<file path="src/rtl/stm1_frmsync.sv">
`default_nettype none
// ============================================================================
//  Module   : stm1_frmsync
//  Purpose  : STM-1 frame synchroniser on the 19.44 MHz byte stream. Finds
//             the A1A1A1A2A2A2 alignment word, tracks the row/column of the
//             byte on dout, runs the OOF/LOF state machines and delivers the
//             aligned bytes with a start-of-frame marker.
//  Ports    : clk19   - byte clock
//             rst19_n - asynchronous active-low reset
//             din     - received byte (MSB first-received)
//             din_en  - din valid this clock
//             dout    - din delayed by 6 enabled bytes
//             dout_en - dout valid (din_en delayed one clock)
//             sofo    - dout is the first A1 of an aligned frame
//             rowo    - row of the dout byte (0..8), 0 while hunting
//             colo    - column of the dout byte (0..269), 0 while hunting
//             oof     - out-of-frame
//             lof     - loss-of-frame
//             fas_err - one-clock pulse when a scheduled FAS check fails
//  Revision : 1.0 - initial release
// ============================================================================
module stm1_frmsync #(
   parameter logic [7:0] A1      = 8'hF6,
   parameter logic [7:0] A2      = 8'h28,
   parameter int         FRM_LEN = 2430,
   parameter int         GOOD_N  = 2,
   parameter int         BAD_N   = 4,
   parameter int         LOF_FRM = 24
) (
   input  logic       clk19,
   input  logic       rst19_n,
   input  logic [7:0] din,
   input  logic       din_en,
   output logic [7:0] dout,
   output logic       dout_en,
   output logic       sofo,
   output logic [3:0] rowo,
   output logic [8:0] colo,
   output logic       oof,
   output logic       lof,
   output logic       fas_err
);

   localparam int          c_COLS     = 270;
   localparam int          c_ROWS     = FRM_LEN / c_COLS;
   localparam logic [8:0]  c_COL_LAST = 9'(c_COLS - 1);
   localparam logic [3:0]  c_ROW_LAST = 4'(c_ROWS - 1);
   localparam logic [2:0]  c_GOOD     = 3'(GOOD_N);
   localparam logic [2:0]  c_BAD      = 3'(BAD_N);
   localparam logic [15:0] c_LOF_CNT  = 16'(LOF_FRM * FRM_LEN);

   typedef enum logic [1:0] {
      ST_HUNT    = 2'd0,
      ST_PRESYNC = 2'd1,
      ST_SYNC    = 2'd2
   } state_t;

   state_t      r_state;
   state_t      w_state_nxt;
   logic [2:0]  r_good;
   logic [2:0]  w_good_nxt;
   logic [2:0]  r_bad;
   logic [2:0]  w_bad_nxt;
   logic        w_fas_err;
   logic        w_load;
   logic        w_oof_nxt;

   logic [7:0]  r_dly [0:5];
   logic [3:0]  r_row;
   logic [8:0]  r_col;
   logic [3:0]  w_row_nxt;
   logic [8:0]  w_col_nxt;
   logic        w_pos_zero;
   logic        w_at_fas;
   logic        w_win_ok;

   logic [15:0] r_lcnt;
   logic [15:0] w_lcnt_inc;

   // r_row/r_col hold the position of the byte currently on dout; the *_nxt
   // values are the position of the byte about to be placed on dout.
   assign w_col_nxt  = (r_col == c_COL_LAST) ? 9'd0 : r_col + 9'd1;
   assign w_row_nxt  = (r_col != c_COL_LAST) ? r_row :
                       (r_row == c_ROW_LAST) ? 4'd0 : r_row + 4'd1;
   assign w_pos_zero = (w_row_nxt == 4'd0) && (w_col_nxt == 9'd0);

   // The last A2 of a frame enters on din exactly when the byte at position
   // FRM_LEN-1 moves onto dout (six bytes behind).
   assign w_at_fas   = (w_row_nxt == c_ROW_LAST) && (w_col_nxt == c_COL_LAST);

   // Window is the five previously stored bytes plus the byte on din now.
   assign w_win_ok   = (r_dly[4] == A1) && (r_dly[3] == A1) && (r_dly[2] == A1) &&
                       (r_dly[1] == A2) && (r_dly[0] == A2) && (din == A2);

   assign w_oof_nxt  = (w_state_nxt != ST_SYNC);
   assign w_lcnt_inc = (r_lcnt == 16'hFFFF) ? r_lcnt : r_lcnt + 16'd1;

   // ------------------------------------------------------------------ FSM
   always_ff @(posedge clk19 or negedge rst19_n) begin
      if (!rst19_n) begin
         r_state <= ST_HUNT;
         r_good  <= 3'd0;
         r_bad   <= 3'd0;
      end else begin
         r_state <= w_state_nxt;
         r_good  <= w_good_nxt;
         r_bad   <= w_bad_nxt;
      end
   end

   always_comb begin
      w_state_nxt = r_state;
      w_good_nxt  = r_good;
      w_bad_nxt   = r_bad;
      w_fas_err   = 1'b0;
      w_load      = 1'b0;
      if (din_en) begin
         case (r_state)
            ST_HUNT: begin
               if (w_win_ok) begin
                  w_state_nxt = ST_PRESYNC;
                  w_good_nxt  = 3'd1;
                  w_load      = 1'b1;
               end
            end
            ST_PRESYNC: begin
               if (w_at_fas) begin
                  if (w_win_ok) begin
                     w_good_nxt = r_good + 3'd1;
                     if (w_good_nxt >= c_GOOD) begin
                        w_state_nxt = ST_SYNC;
                        w_bad_nxt   = 3'd0;
                     end
                  end else begin
                     w_fas_err   = 1'b1;
                     w_state_nxt = ST_HUNT;
                  end
               end
            end
            ST_SYNC: begin
               if (w_at_fas) begin
                  if (w_win_ok) begin
                     w_bad_nxt = 3'd0;
                  end else begin
                     w_fas_err = 1'b1;
                     w_bad_nxt = r_bad + 3'd1;
                     if (w_bad_nxt >= c_BAD) begin
                        w_state_nxt = ST_HUNT;
                     end
                  end
               end
            end
            default: w_state_nxt = ST_HUNT;
         endcase
      end
   end

   // ------------------------------------------------------------- datapath
   always_ff @(posedge clk19 or negedge rst19_n) begin
      if (!rst19_n) begin
         for (int i = 0; i < 6; i++) r_dly[i] <= 8'd0;
         r_row   <= 4'd0;
         r_col   <= 9'd0;
         dout    <= 8'd0;
         dout_en <= 1'b0;
         sofo    <= 1'b0;
         rowo    <= 4'd0;
         colo    <= 9'd0;
         oof     <= 1'b1;
         fas_err <= 1'b0;
      end else begin
         dout_en <= din_en;
         sofo    <= 1'b0;
         fas_err <= w_fas_err;
         oof     <= w_oof_nxt;
         if (din_en) begin
            r_dly[0] <= din;
            for (int i = 1; i < 6; i++) r_dly[i] <= r_dly[i-1];
            dout <= r_dly[5];
            // Outputs use the state before this byte, so the byte that
            // completes the hunt still reports position 0 and no sofo.
            sofo <= (r_state != ST_HUNT) && w_pos_zero;
            rowo <= (r_state == ST_HUNT) ? 4'd0 : w_row_nxt;
            colo <= (r_state == ST_HUNT) ? 9'd0 : w_col_nxt;
            if (w_load) begin
               // Byte now going to dout is the one just before the first A1.
               r_row <= c_ROW_LAST;
               r_col <= c_COL_LAST;
            end else begin
               r_row <= w_row_nxt;
               r_col <= w_col_nxt;
            end
         end
      end
   end

   // ------------------------------------------------------------------ LOF
   always_ff @(posedge clk19 or negedge rst19_n) begin
      if (!rst19_n) begin
         r_lcnt <= 16'd0;
         lof    <= 1'b0;
      end else if (w_oof_nxt != oof) begin
         // An oof change always restarts integration, even on the byte that
         // would otherwise complete it.
         r_lcnt <= 16'd0;
      end else if (din_en) begin
         r_lcnt <= w_lcnt_inc;
         // lof follows oof once oof has been stable for the full period.
         if (w_lcnt_inc == c_LOF_CNT) begin
            lof <= oof;
         end
      end
   end

endmodule
`default_nettype wire
</file>
<file path="config.mk">
export PLATFORM = ihp-sg13g2
export DESIGN_NAME = stm1_frmsync
export DESIGN_NICKNAME = d
export VERILOG_FILES = /design/src/rtl/stm1_frmsync.sv
export SDC_FILE = /design/constraint.sdc
export NUM_CORES = 1
export LEC_CHECK = 0
export BUFFER_PORTS_ARGS = -buffer_cell sg13g2_buf_2
export CAP_MARGIN = 10
export CORE_UTILIZATION = 55
export DETAILED_ROUTE_END_ITERATION = 6
export PLACE_DENSITY = 0.73
export SYNTH_ARGS = -nofsm -noshare
export SYNTH_HDL_FRONTEND = slang
export SYNTH_SLANG_ARGS = --single-unit
</file>
<file path="constraint.sdc">
create_clock -name clk19 -period 2.6 [get_ports clk19]
set_input_delay 0.13 -clock clk19 [delete_from_list [all_inputs] [get_ports clk19]]
set_output_delay 0.13 -clock clk19 [all_outputs]
set_load 0.02 [all_outputs]
</file>
==> flow_results.xml, run 1 <==
<?xml version="1.0" encoding="UTF-8"?>
<metrics>
  <group name="clock_tree">
    <metric name="cts-root-buf" unit="">sg13g2_buf_4</metric>
    <metric name="cts_hold_repair.buffers" unit="">9</metric>
    <metric name="clock_latency" unit="ns">0.34</metric>
    <metric name="postCtsSetupBuffers" unit="">0</metric>
    <metric name="clkSlewWorstSetupHoldPaths" unit="ns">0.04</metric>
    <metric name="ctsLongestPathBuffers" unit="">2</metric>
    <metric name="htree_num_levels" unit="">4</metric>
    <metric name="cts_buffers" unit="">17</metric>
    <metric name="clock_tree_from_tritoncts" unit="">done</metric>
    <metric name="gates_resized_cts_repair" unit="">0</metric>
    <metric name="cts.sink_count" unit="">111</metric>
  </group>
  <group name="route">
    <metric name="first_pass_iteration_count_of_the_detailed_router" unit="">4</metric>
    <metric name="routed-wl-metal3" unit="mm">6.41</metric>
    <metric name="vias_per_cell" unit="">6.69</metric>
    <metric name="drt.antenna.violating_nets" unit="">0</metric>
    <metric name="metal2_layer_wirelength_in_the_final_routing" unit="mm">8.06</metric>
    <metric name="detail_route.wirelength" unit="mm">14.8</metric>
    <metric name="via_count" unit="">3849</metric>
    <metric name="metal4WireLength" unit="um">290</metric>
    <metric name="route.detailed.drc" unit="">0</metric>
    <metric name="dr_iter_0_viols" unit="">154</metric>
    <metric name="top_signal_layer_used" unit="">Metal5</metric>
    <metric name="post_dr_wirelength_cell" unit="um">25.7</metric>
  </group>
  <group name="yosys">
    <metric name="synthesis.yosys.warnings" unit="">1</metric>
    <metric name="unique_masters_post_synth" unit="">36</metric>
    <metric name="synth_sequential_area_ratio" unit="%">54.6</metric>
    <metric name="dominantRegCellSynth" unit="">sg13g2_dfrbpq_1</metric>
    <metric name="syn_area_per_cell" unit="um2">19.7</metric>
    <metric name="synth_fp_nets" unit="">516</metric>
    <metric name="postSynthCellCount" unit="">505</metric>
    <metric name="ys_ff_latch" unit="">111</metric>
    <metric name="synth_area" unit="um2">9960</metric>
  </group>
  <group name="place">
    <metric name="place.detailed.hpwl" unit="mm">11.1</metric>
    <metric name="numPortBuffers" unit="">36</metric>
    <metric name="detailed_place.area" unit="um2">10100</metric>
    <metric name="gp_congestion" unit="">0.470</metric>
    <metric name="place_inst" unit="">548</metric>
  </group>
  <group name="sta">
    <metric name="timing.slew.headroom" unit="%">80.9</metric>
    <metric name="fanout_violations" unit="">1</metric>
    <metric name="timing_max_transition_violations_final" unit="">0</metric>
    <metric name="whs" unit="ns">0.0431</metric>
    <metric name="total_neg_setup_slack" unit="ns">0</metric>
    <metric name="highest_clock_rate" unit="GHz">0.509</metric>
    <metric name="timing_worst_slew_pin_value" unit="ns">0.478</metric>
    <metric name="timing.final.crit_share" unit="%">75.5</metric>
    <metric name="period_minus_slack" unit="ns">1.96</metric>
    <metric name="fin_skew" unit="ns">0.00607</metric>
    <metric name="grt_setup_unrepaired" unit="">no</metric>
    <metric name="hold_violations" unit="">0</metric>
    <metric name="setup_viol" unit="">0</metric>
  </group>
  <group name="cells_and_area">
    <metric name="most_frequent_standard_cell_in_the_layout_excluding_fill_and_tap_cells" unit="">sg13g2_dfrbpq_1</metric>
    <metric name="design_area" unit="um2">10600</metric>
    <metric name="share_of_post_route_cells_with_drive_strength_above_1" unit="%">12.9</metric>
    <metric name="final-instance-count-excl-fill" unit="">575</metric>
    <metric name="synthesis_to_layout_area_growth" unit="%">6.88</metric>
    <metric name="layout.cells.most_common_list" unit="">111 x sg13g2_dfrbpq_1, 57 x sg13g2_mux2_1, 43 x sg13g2_buf_1</metric>
    <metric name="diodes" unit="">0</metric>
    <metric name="layout.nets" unit="">587</metric>
  </group>
  <group name="setup_path">
    <metric name="timing.rr.start" unit="">r_col[1]</metric>
    <metric name="worstPathMaxFanout" unit="">8</metric>
    <metric name="timing.critical_path.from" unit="">r_col[1]</metric>
    <metric name="criticalPathCategory" unit="">flop to flop</metric>
    <metric name="critPathRequiredTime" unit="ns">2.82</metric>
    <metric name="critical_path.endpoint_type" unit="">flop</metric>
    <metric name="worstSetupStartpointType" unit="">flop</metric>
    <metric name="timing.critical_path.arrival" unit="ns">2.18</metric>
  </group>
  <group name="status">
    <metric name="outcome" unit="">finished with violations</metric>
    <metric name="failing_checks" unit="">fanout limit</metric>
  </group>
  <group name="global_route">
    <metric name="antenna_violations_before_repair" unit="">0</metric>
    <metric name="number_of_global_route_vias_before_repair" unit="">4015</metric>
    <metric name="grt.overflow.total" unit="">0</metric>
    <metric name="grt_pass1_wl" unit="mm">24.6</metric>
    <metric name="grt_start_max_net_pins" unit="">17</metric>
    <metric name="grt_use_total" unit="%">7.29</metric>
  </group>
  <group name="pwr">
    <metric name="finalPower" unit="mW">4.65</metric>
    <metric name="leakagePower" unit="nW">511</metric>
    <metric name="max-vdd-ir-drop" unit="mV">3.32</metric>
    <metric name="power_density" unit="nW/um2">437</metric>
  </group>
  <group name="floorplan">
    <metric name="die_area" unit="um2">28800</metric>
    <metric name="io_pins" unit="">37</metric>
    <metric name="taps" unit="">0</metric>
    <metric name="fp-row-count" unit="">35</metric>
    <metric name="die_w" unit="um">170</metric>
    <metric name="core_region_area" unit="um2">17700</metric>
    <metric name="initial_core_util" unit="%">56.2</metric>
    <metric name="dieHeight" unit="um">170</metric>
  </group>
  <group name="worst_hold_path">
    <metric name="min_path_type" unit="">primary input to async pin</metric>
  </group>
  <group name="job">
    <metric name="max_cap_violations" unit="">0</metric>
  </group>
</metrics>
## where the power goes
| group | switching [mW] | internal [mW] | total, mW |
|---|---|---|---|
| clock network | 0.382 | 0.466 | 0.848 |
| registers | 0.204 | 2.83 | 3.03 |
| logic | 0.391 | 0.379 | 0.770 |
| total | 0.977 | 3.67 | 4.65 |
## state kept, by name, indices dropped and copies added, names as in the netlist
register  cells
r_good        3
fas_err       1
r_state       2
r_bad         3
oof           1
rowo          4
r_row         4
dout_en       1
r_lcnt       16
colo          9
sofo          1
lof           1
r_dly        48
r_col         9
dout          8
## stage by stage
step	setup WS (ns)	utilization, %
2_1_floorplan	0.990	-
3_3_place_gp	0.740	57.0
3_5_place_dp	0.656	57.0
4_1_cts	0.635	60.1
5_1_grt	0.532	60.1
6_report	0.636	60.1
## worst paths after layout
kind                               to  slack (ns)  cells past startpoint
setup / recovery           r_lcnt[12]        0.64                      7
hold / removal             r_lcnt[14]        0.04                      1
setup reg to reg           r_lcnt[12]        0.64                      7
hold reg to reg               colo[3]        0.29                      2
max in group asynchronous   r_dly[22]        1.79                      4
min in group clk19            dout_en        0.29                      2
## per-layer routing
metal / track usage (%) / up-vias
Metal1: - / 2027
Metal5: 0 / -
Metal4: 0 / 2
Metal2: 18.7 / 1748
Metal3: 11.3 / 72
## area by class of cell
cell class	count	area, um2
clock buffer	17	392
clock inverter	1	5.44
inverter	23	127
sequential	111	5440
fill	863	7070
multi-input combinational	334	3890
timing repair buffer	89	795
## cell usage after synthesis, drive strengths merged (13+ instances only)
cell	count	area share, %
o21ai	33	3.0
nand4	15	1.6
mux2	58	11
a21o	14	1.8
buf	37	5.1
nand2	39	2.9
a221oi	15	2.2
nor3	17	2.3
dfrbpq	111	55
and2	20	1.8
nor4	15	2.1
nor2	18	1.3
a21oi	14	1.3
nand2b	13	1.2
nand3	17	1.5
inv	23	1.3
## critical path: stages, from the launching register on
cell             delay (ns)
sg13g2_dfrbpq_1        0.25
sg13g2_and4_1          0.25
sg13g2_mux2_2          0.24
sg13g2_nor4_1          0.18
sg13g2_nand4_1         0.15
sg13g2_a221oi_1        0.38
sg13g2_buf_1           0.28
sg13g2_nor4_1          0.10
## kinds of logic after synthesis
kind of cell / Yosys count / share of synthesized area, %
multiplexers: 58 / 10.6
AND/OR/NAND/NOR: 188 / 18.8
buffers and inverters: 60 / 6.36
XOR/XNOR: 3 / 0.437
AO/OA/AOI/OAI: 85 / 9.23
flip-flops: 111 / 54.6
Power figures use the tool's default switching activity.
==> run 2: changes to the inputs <==
Settings changed: CORE_UTILIZATION 55 to 54, PLACE_DENSITY 0.73 to 0.75.
Clock period 2.6 ns to 1.8 ns, I/O delays scaled along.
==> run 2 against run 1 <==
The flow still finishes with violations (fanout limit). Global-route usage down 0.17 points. Sequential share of layout area down 0.77 points. Critical path type unchanged. Combinational power up 49%. Critical endpoint is now r_lcnt[6]. Hold slack better by 0.085 ns. Core utilization up 0.27 points. Largest power group unchanged.
==> flow_results.xml, run 2 (synthesis gave the netlist of run 1 again) <==
<?xml version="1.0" encoding="UTF-8"?>
<metrics>
  <group name="cells_and_area">
    <metric name="largest_registers" unit="">r_dly (48), r_lcnt (16)</metric>
    <metric name="fill_cells" unit="">906</metric>
    <metric name="largest_register_ff_count" unit="">48</metric>
    <metric name="design_area" unit="um2">10800</metric>
    <metric name="most_frequent_standard_cell_in_the_layout_excluding_fill_and_tap_cells" unit="">sg13g2_dfrbpq_1</metric>
    <metric name="synthesis_to_layout_area_growth" unit="%">8.52</metric>
    <metric name="utilization" unit="%">60.4</metric>
    <metric name="multi_input_gate_area" unit="um2">3890</metric>
    <metric name="diodes" unit="">0</metric>
    <metric name="top_register" unit="">r_dly</metric>
    <metric name="layout.cells.most_common_list" unit="">111 x sg13g2_dfrbpq_1, 57 x sg13g2_mux2_1, 49 x sg13g2_buf_1</metric>
    <metric name="layout.nets" unit="">604</metric>
    <metric name="share_of_post_route_cells_with_drive_strength_above_1" unit="%">14.4</metric>
    <metric name="regArea" unit="um2">5440</metric>
  </group>
  <group name="global_route">
    <metric name="grt_pass1_wl" unit="mm">24.6</metric>
    <metric name="number_of_global_route_vias_before_repair" unit="">4003</metric>
    <metric name="antenna_violations_before_repair" unit="">0</metric>
    <metric name="grt_start_max_net_pins" unit="">17</metric>
    <metric name="grt_use_total" unit="%">7.12</metric>
    <metric name="grt.overflow.total" unit="">0</metric>
  </group>
  <group name="setup_path">
    <metric name="worstSetupStartpointType" unit="">flop</metric>
    <metric name="timing.rr.start" unit="">r_col[2]</metric>
    <metric name="worstPathMaxFanout" unit="">8</metric>
    <metric name="worst_path_max_delay_cell" unit="">sg13g2_dfrbpq_1</metric>
    <metric name="criticalPathCategory" unit="">flop to flop</metric>
    <metric name="timing.critical_path.arrival" unit="ns">1.83</metric>
    <metric name="critical_path.endpoint_type" unit="">flop</metric>
    <metric name="reg2reg_slack" unit="ns">0.16</metric>
    <metric name="critical_path.cell_chain" unit="">and4_1 -&gt; mux2_2 -&gt; nor3_2 -&gt; buf_1 -&gt; and2_1 -&gt; a221oi_1 -&gt; buf_2 -&gt; nor4_1</metric>
    <metric name="critPathRequiredTime" unit="ns">1.99</metric>
    <metric name="timing.reg2reg.worst_path_depth" unit="">8</metric>
    <metric name="stage_delay_of_the_slowest_cell_on_the_critical_path" unit="ns">0.22</metric>
    <metric name="rr_endpoint" unit="">r_lcnt[6]</metric>
  </group>
  <group name="pwr">
    <metric name="max-vdd-ir-drop" unit="mV">8.59</metric>
    <metric name="leakagePower" unit="nW">509</metric>
    <metric name="finalPower" unit="mW">6.74</metric>
    <metric name="power_density" unit="nW/um2">623</metric>
  </group>
  <group name="route">
    <metric name="first_pass_iteration_count_of_the_detailed_router" unit="">4</metric>
    <metric name="detail_route.wirelength" unit="mm">14.6</metric>
    <metric name="drt.antenna.violating_nets" unit="">0</metric>
    <metric name="metal2_layer_wirelength_in_the_final_routing" unit="mm">7.79</metric>
    <metric name="post_dr_wirelength_cell" unit="um">24.7</metric>
    <metric name="dr_iter_0_viols" unit="">253</metric>
    <metric name="route.detailed.drc" unit="">0</metric>
    <metric name="via_count" unit="">3907</metric>
    <metric name="metal4WireLength" unit="um">443</metric>
    <metric name="routed-wl-metal3" unit="mm">6.37</metric>
    <metric name="vias_per_cell" unit="">6.60</metric>
  </group>
  <group name="clock_tree">
    <metric name="htree_num_levels" unit="">4</metric>
    <metric name="cts_buffers" unit="">17</metric>
    <metric name="clock_tree_from_tritoncts" unit="">done</metric>
    <metric name="ctsLongestPathBuffers" unit="">2</metric>
    <metric name="cts.sink_count" unit="">111</metric>
    <metric name="clkSlewWorstSetupHoldPaths" unit="ns">0.04</metric>
    <metric name="clock_latency" unit="ns">0.34</metric>
    <metric name="cts-root-buf" unit="">sg13g2_buf_4</metric>
  </group>
  <group name="status">
    <metric name="failing_checks" unit="">fanout limit</metric>
    <metric name="outcome" unit="">finished with violations</metric>
  </group>
  <group name="sta">
    <metric name="period_minus_slack" unit="ns">1.64</metric>
    <metric name="whs" unit="ns">0.128</metric>
    <metric name="timing.slew.headroom" unit="%">83.1</metric>
    <metric name="fanout_violations" unit="">1</metric>
    <metric name="timing_max_transition_violations_final" unit="">0</metric>
    <metric name="grt_setup_unrepaired" unit="">no</metric>
    <metric name="timing.final.crit_share" unit="%">91.0</metric>
    <metric name="timing_worst_slew_pin_value" unit="ns">0.424</metric>
    <metric name="hold_violations" unit="">0</metric>
    <metric name="setup_viol" unit="">0</metric>
    <metric name="total_neg_setup_slack" unit="ns">0</metric>
    <metric name="highest_clock_rate" unit="GHz">0.610</metric>
    <metric name="fin_skew" unit="ns">0.00392</metric>
  </group>
  <group name="floorplan">
    <metric name="die_w" unit="um">171</metric>
    <metric name="dieHeight" unit="um">171</metric>
    <metric name="core_region_area" unit="um2">17900</metric>
    <metric name="fp-row-count" unit="">35</metric>
    <metric name="taps" unit="">0</metric>
    <metric name="initial_core_util" unit="%">55.6</metric>
    <metric name="io_pins" unit="">37</metric>
    <metric name="die_area" unit="um2">29200</metric>
  </group>
  <group name="place">
    <metric name="numPortBuffers" unit="">36</metric>
    <metric name="place.detailed.hpwl" unit="mm">11.1</metric>
    <metric name="gp_congestion" unit="">0.467</metric>
    <metric name="detailed_place.area" unit="um2">10200</metric>
  </group>
  <group name="job">
    <metric name="max_cap_violations" unit="">0</metric>
  </group>
  <group name="worst_hold_path">
    <metric name="min_path_type" unit="">primary input to async pin</metric>
  </group>
</metrics>
## run 2: cell types whose count changed in the layout (fill, tap and decap cells not counted)
cell          delta
sg13g2_buf_8     +1
sg13g2_buf_2     +9
sg13g2_buf_4     +1
sg13g2_buf_1     +6
## run 2: worst max-delay path: cells and delay by family (launching register included)
kind	cells	cell delay [ns]
buf+inv	2	0.34
compound gates	1	0.11
mux	1	0.22
flops	1	0.22
simple gates	4	0.60
## run 2: area by class of cell
cell class                      count  area share (%)
Sequential cell                   111            50.3
Multi-Input combinational cell    334            36.0
Timing Repair Buffer              106            8.86
Clock buffer                       17            3.62
Inverter                           23            1.17
Clock inverter                      1          0.0503
## run 2: metrics by stage
step,std cells,setup slack [ns]
final,592,0.162
after global routing,592,0.0310
after CTS,587,0.0819
after detailed placement,560,0.105
after global placement,560,0.125
after floorplan,505,0.190
## run 2: what timing repair did
| item | in CTS | in global routing |
|---|---|---|
| gates resized for setup | 0 | 1 |
| setup buffers | 0 | 5 |
| hold buffers | 9 | 0 |
| hold endpoints to repair | 9 | 0 |
| endpoints found under the setup margin | 0 | 21 |
## run 2: where the power goes
| part | internal [mW] | total [mW] | switching [mW] |
|---|---|---|---|
| clock network | 0.673 | 1.23 | 0.556 |
| logic | 0.565 | 1.15 | 0.585 |
| registers | 4.09 | 4.36 | 0.276 |
## run 2: worst max path at each step
stage	startpoint	to	slack (ns)	cells past startpoint
CTS	r_dly[10]	r_lcnt[12]	0.08	7
global placement	r_col[2]	r_lcnt[7]	0.13	7
detailed placement	r_dly[10]	r_lcnt[12]	0.10	7
finish	r_col[2]	r_lcnt[6]	0.16	8
global route	r_dly[35]	r_col[4]	0.03	8
floorplan	r_col[1]	r_lcnt[11]	0.19	11
## run 2: routing by layer
| layer | track usage, % | vias up | part of all wire, % |
|---|---|---|---|
| Metal1 | - | 2067 | - |
| Metal2 | 17.8 | 1758 | 53 |
| Metal3 | 11.2 | 82 | 44 |
| Metal4 | 0.156 | 0 | 3.0 |
| Metal5 | 0 | - | 0 |
==> run 3: changes to the inputs <==
Settings changed: ABC_AREA set to 1, CORE_ASPECT_RATIO set to 0.9.
==> run 3 against run 2 <==
The flow finishes with violations (fanout limit, setup timing). Clock-buffer cell count unchanged. Via count up 6.8%. Die area down 3.9%. Synthesized cell count up 8.9%. Clock skew up 0.0081 ns. Synthesized area down 5.0%. Critical path depth up 9. Critical endpoint is now r_lcnt[10]. Highest routed layer unchanged.
==> flow_results.xml, run 3 <==
<?xml version="1.0" encoding="UTF-8"?>
<metrics>
  <group name="global_route">
    <metric name="number_of_global_route_vias_before_repair" unit="">4250</metric>
    <metric name="grt_start_max_net_pins" unit="">17</metric>
    <metric name="antenna_violations_before_repair" unit="">0</metric>
    <metric name="grt_pass1_wl" unit="mm">25.8</metric>
    <metric name="grt_use_total" unit="%">7.80</metric>
    <metric name="grt.overflow.total" unit="">0</metric>
  </group>
  <group name="sta">
    <metric name="timing_worst_slew_pin_value" unit="ns">0.250</metric>
    <metric name="grt_setup_unrepaired" unit="">yes</metric>
    <metric name="fanout_violations" unit="">1</metric>
    <metric name="timing.slew.headroom" unit="%">90.0</metric>
    <metric name="hold_violations" unit="">0</metric>
    <metric name="period_minus_slack" unit="ns">1.92</metric>
    <metric name="timing_max_transition_violations_final" unit="">0</metric>
    <metric name="highest_clock_rate" unit="GHz">0.522</metric>
    <metric name="fin_skew" unit="ns">0.0120</metric>
    <metric name="timing.final.crit_share" unit="%">106</metric>
    <metric name="setup_viol" unit="">19</metric>
    <metric name="finalWorstSetupSlack" unit="ns">-0.117</metric>
    <metric name="whs" unit="ns">0.0461</metric>
    <metric name="total_neg_setup_slack" unit="ns">-1.32</metric>
  </group>
  <group name="place">
    <metric name="place.detailed.hpwl" unit="mm">11.3</metric>
    <metric name="numPortBuffers" unit="">36</metric>
    <metric name="detailed_place.area" unit="um2">10200</metric>
    <metric name="gp_congestion" unit="">0.494</metric>
    <metric name="place_inst" unit="">643</metric>
  </group>
  <group name="cells_and_area">
    <metric name="largest_registers" unit="">r_dly (48), r_lcnt (16)</metric>
    <metric name="layout.cells.most_common_list" unit="">105 x sg13g2_dfrbpq_1, 97 x sg13g2_buf_1, 82 x sg13g2_nand2_1</metric>
    <metric name="synthesis_to_layout_area_growth" unit="%">20.4</metric>
    <metric name="share_of_post_route_cells_with_drive_strength_above_1" unit="%">16.0</metric>
    <metric name="most_frequent_standard_cell_in_the_layout_excluding_fill_and_tap_cells" unit="">sg13g2_dfrbpq_1</metric>
    <metric name="final-instance-count-excl-fill" unit="">698</metric>
    <metric name="top_register" unit="">r_dly</metric>
    <metric name="design_area" unit="um2">11400</metric>
    <metric name="layout.nets" unit="">710</metric>
    <metric name="diodes" unit="">0</metric>
    <metric name="largest_register_ff_count" unit="">48</metric>
  </group>
  <group name="pwr">
    <metric name="internal_power" unit="mW">5.91</metric>
    <metric name="power.clock.fraction" unit="%">26.1</metric>
    <metric name="netSwitchingPower" unit="mW">1.68</metric>
    <metric name="leakagePower" unit="nW">426</metric>
    <metric name="seqPwrFrac" unit="%">55.2</metric>
    <metric name="power_density" unit="nW/um2">665</metric>
    <metric name="max-vdd-ir-drop" unit="mV">25.2</metric>
    <metric name="finalPower" unit="mW">7.59</metric>
    <metric name="p_sw_share" unit="%">22.1</metric>
    <metric name="power.combinational.fraction" unit="%">18.7</metric>
  </group>
  <group name="worst_hold_path">
    <metric name="min_path_type" unit="">primary input to async pin</metric>
  </group>
  <group name="yosys">
    <metric name="synth_simple_gate_area_share" unit="%">18.9</metric>
    <metric name="synth_fp_nets" unit="">561</metric>
    <metric name="postSynthCellCount" unit="">550</metric>
    <metric name="syn_area_per_cell" unit="um2">17.2</metric>
    <metric name="dominantRegCellSynth" unit="">sg13g2_dfrbpq_1</metric>
    <metric name="synth_top_area_cell" unit="">sg13g2_dfrbpq_1</metric>
    <metric name="synth_sequential_area_ratio" unit="%">57.4</metric>
    <metric name="synth.top_cells.by_count" unit="">111 x sg13g2_dfrbpq_1, 89 x sg13g2_nand2_1, 65 x sg13g2_inv_1, 44 x sg13g2_o21ai_1, 35 x sg13g2_nor2_1</metric>
    <metric name="yosysMostFrequentCell" unit="">sg13g2_dfrbpq_1</metric>
    <metric name="synthMuxAreaShare" unit="%">5.94</metric>
    <metric name="synth-xor-area-share" unit="%">2.61</metric>
    <metric name="synthesis.yosys.warnings" unit="">1</metric>
    <metric name="synth_area" unit="um2">9470</metric>
    <metric name="synthTopCellsByArea" unit="">sg13g2_dfrbpq_1 57%, sg13g2_nand2_1 6.8%, sg13g2_mux2_1 5.9%</metric>
    <metric name="fraction_of_the_mapped_netlist_area_in_compound_gates" unit="%">9.04</metric>
    <metric name="dominant_combinational_cell_family_by_area_after_synthesis" unit="">simple AND/OR/NAND/NOR gates</metric>
    <metric name="ys_ff_latch" unit="">111</metric>
    <metric name="synth.top_cell.area_share" unit="%">57.4</metric>
    <metric name="unique_masters_post_synth" unit="">31</metric>
  </group>
  <group name="clock_tree">
    <metric name="clock_tree_from_tritoncts" unit="">done</metric>
    <metric name="htree_num_levels" unit="">4</metric>
    <metric name="cts-root-buf" unit="">sg13g2_buf_8</metric>
    <metric name="clkSlewWorstSetupHoldPaths" unit="ns">0.03</metric>
    <metric name="ctsLongestPathBuffers" unit="">2</metric>
    <metric name="cts_buffers" unit="">17</metric>
    <metric name="clock_latency" unit="ns">0.30</metric>
    <metric name="cts.sink_count" unit="">111</metric>
  </group>
  <group name="floorplan">
    <metric name="fp-row-count" unit="">32</metric>
    <metric name="die_area" unit="um2">28000</metric>
    <metric name="taps" unit="">0</metric>
    <metric name="die_w" unit="um">175</metric>
    <metric name="dieHeight" unit="um">161</metric>
    <metric name="core_region_area" unit="um2">16800</metric>
    <metric name="initial_core_util" unit="%">56.2</metric>
    <metric name="io_pins" unit="">37</metric>
  </group>
  <group name="route">
    <metric name="detail_route.wirelength" unit="mm">16.0</metric>
    <metric name="drt.antenna.violating_nets" unit="">0</metric>
    <metric name="vias_per_cell" unit="">5.98</metric>
    <metric name="dr_iter_0_viols" unit="">270</metric>
    <metric name="metal4WireLength" unit="um">552</metric>
    <metric name="post_dr_wirelength_cell" unit="um">22.9</metric>
    <metric name="metal2_layer_wirelength_in_the_final_routing" unit="mm">8.78</metric>
    <metric name="via_count" unit="">4173</metric>
    <metric name="route.detailed.drc" unit="">0</metric>
    <metric name="routed-wl-metal3" unit="mm">6.68</metric>
    <metric name="first_pass_iteration_count_of_the_detailed_router" unit="">4</metric>
  </group>
  <group name="setup_path">
    <metric name="critPathRequiredTime" unit="ns">1.96</metric>
    <metric name="critical_path.endpoint_type" unit="">flop</metric>
    <metric name="worstSetupStartpointType" unit="">flop</metric>
    <metric name="worstPathMaxFanout" unit="">5</metric>
    <metric name="criticalPathCategory" unit="">flop to flop</metric>
    <metric name="timing.critical_path.arrival" unit="ns">2.07</metric>
  </group>
  <group name="job">
    <metric name="max_cap_violations" unit="">0</metric>
  </group>
  <group name="status">
    <metric name="failing_checks" unit="">fanout limit, setup timing</metric>
    <metric name="outcome" unit="">finished with violations</metric>
  </group>
</metrics>
[run 3: kinds of logic after synthesis]
logic type | count (synthesis)
AND/OR/NAND/NOR | 212
flip-flops | 111
buffers and inverters | 91
AO/OA/AOI/OAI | 88
multiplexers | 31
XOR/XNOR | 17
[run 3: metal layers]
layer / global-route usage, % / up-vias / part of all wire (%)
Metal3: 11.8 / 88 / 42
Metal5: 0 / - / 0
Metal1: - / 2212 / -
Metal2: 20.3 / 1873 / 55
Metal4: 0.146 / 0 / 3.4
[run 3: path summary, 6_finish.rpt]
check                          start    endpoint  slack [ns]  depth (start not counted)
max in group asynchronous    rst19_n     dout[1]        1.16                          4
hold reg to reg            r_dly[16]    r_dly[8]        0.28                          2
hold / removal               rst19_n  r_lcnt[15]        0.05                          1
setup reg to reg            r_col[0]  r_lcnt[10]       -0.12                         17
min in group clk19            din_en   r_lcnt[4]        0.14                          4
setup / recovery            r_col[0]  r_lcnt[10]       -0.12                         17
[run 3: per-stage QoR]
step | worst slack, ns | utilization, %
after detailed placement | -0.101 | 60.5
after CTS | 0.00483 | 66.6
after global routing | -0.267 | 67.7
final | -0.117 | 67.7
after floorplan | 0.0627 | -
after global placement | -0.0124 | 60.5
[run 3: critical path, stage by stage, from the launching register on]
cell	delay, ns
sg13g2_dfrbpq_2	0.21
sg13g2_nand2_2	0.10
sg13g2_nor2_2	0.09
sg13g2_nand3_1	0.12
sg13g2_buf_2	0.11
sg13g2_nor2b_2	0.07
sg13g2_nand2_1	0.06
sg13g2_nand2_1	0.04
sg13g2_nand3_1	0.11
sg13g2_nor2_2	0.12
sg13g2_nand3_1	0.12
sg13g2_a21oi_2	0.12
sg13g2_nand3_1	0.13
sg13g2_nand2_2	0.06
sg13g2_nand2_2	0.10
sg13g2_inv_4	0.05
sg13g2_nand2_2	0.07
sg13g2_o21ai_1	0.10
[run 3: area by class of cell]
| class | count | area [um2] |
|---|---|---|
| clock buffer | 17 | 749 |
| clock inverter | 1 | 5.44 |
| fill | 749 | 5430 |
| inverter | 68 | 383 |
| multi-input combinational | 348 | 3530 |
| sequential | 111 | 5450 |
| timing repair buffer | 153 | 1290 |
[run 3: timing repair]
| action | CTS | global route |
|---|---|---|
| setup buffers | 16 | 17 |
| hold endpoints to repair | 8 | 0 |
| setup endpoints to repair | 17 | 28 |
| pin swaps | 2 | 26 |
| resized for setup | 5 | 27 |
| hold buffers | 8 | 0 |
[run 3: power by group through the flow]
stage / logic [mW] / registers, mW / clock network [mW]
after floorplan: 0.730 / 4.23 / 0
after global placement: 1.18 / 4.18 / 0
after detailed placement: 1.21 / 4.20 / 0
after CTS: 1.32 / 4.17 / 2.01
after global routing: 1.58 / 4.24 / 2.10
final: 1.42 / 4.19 / 1.98
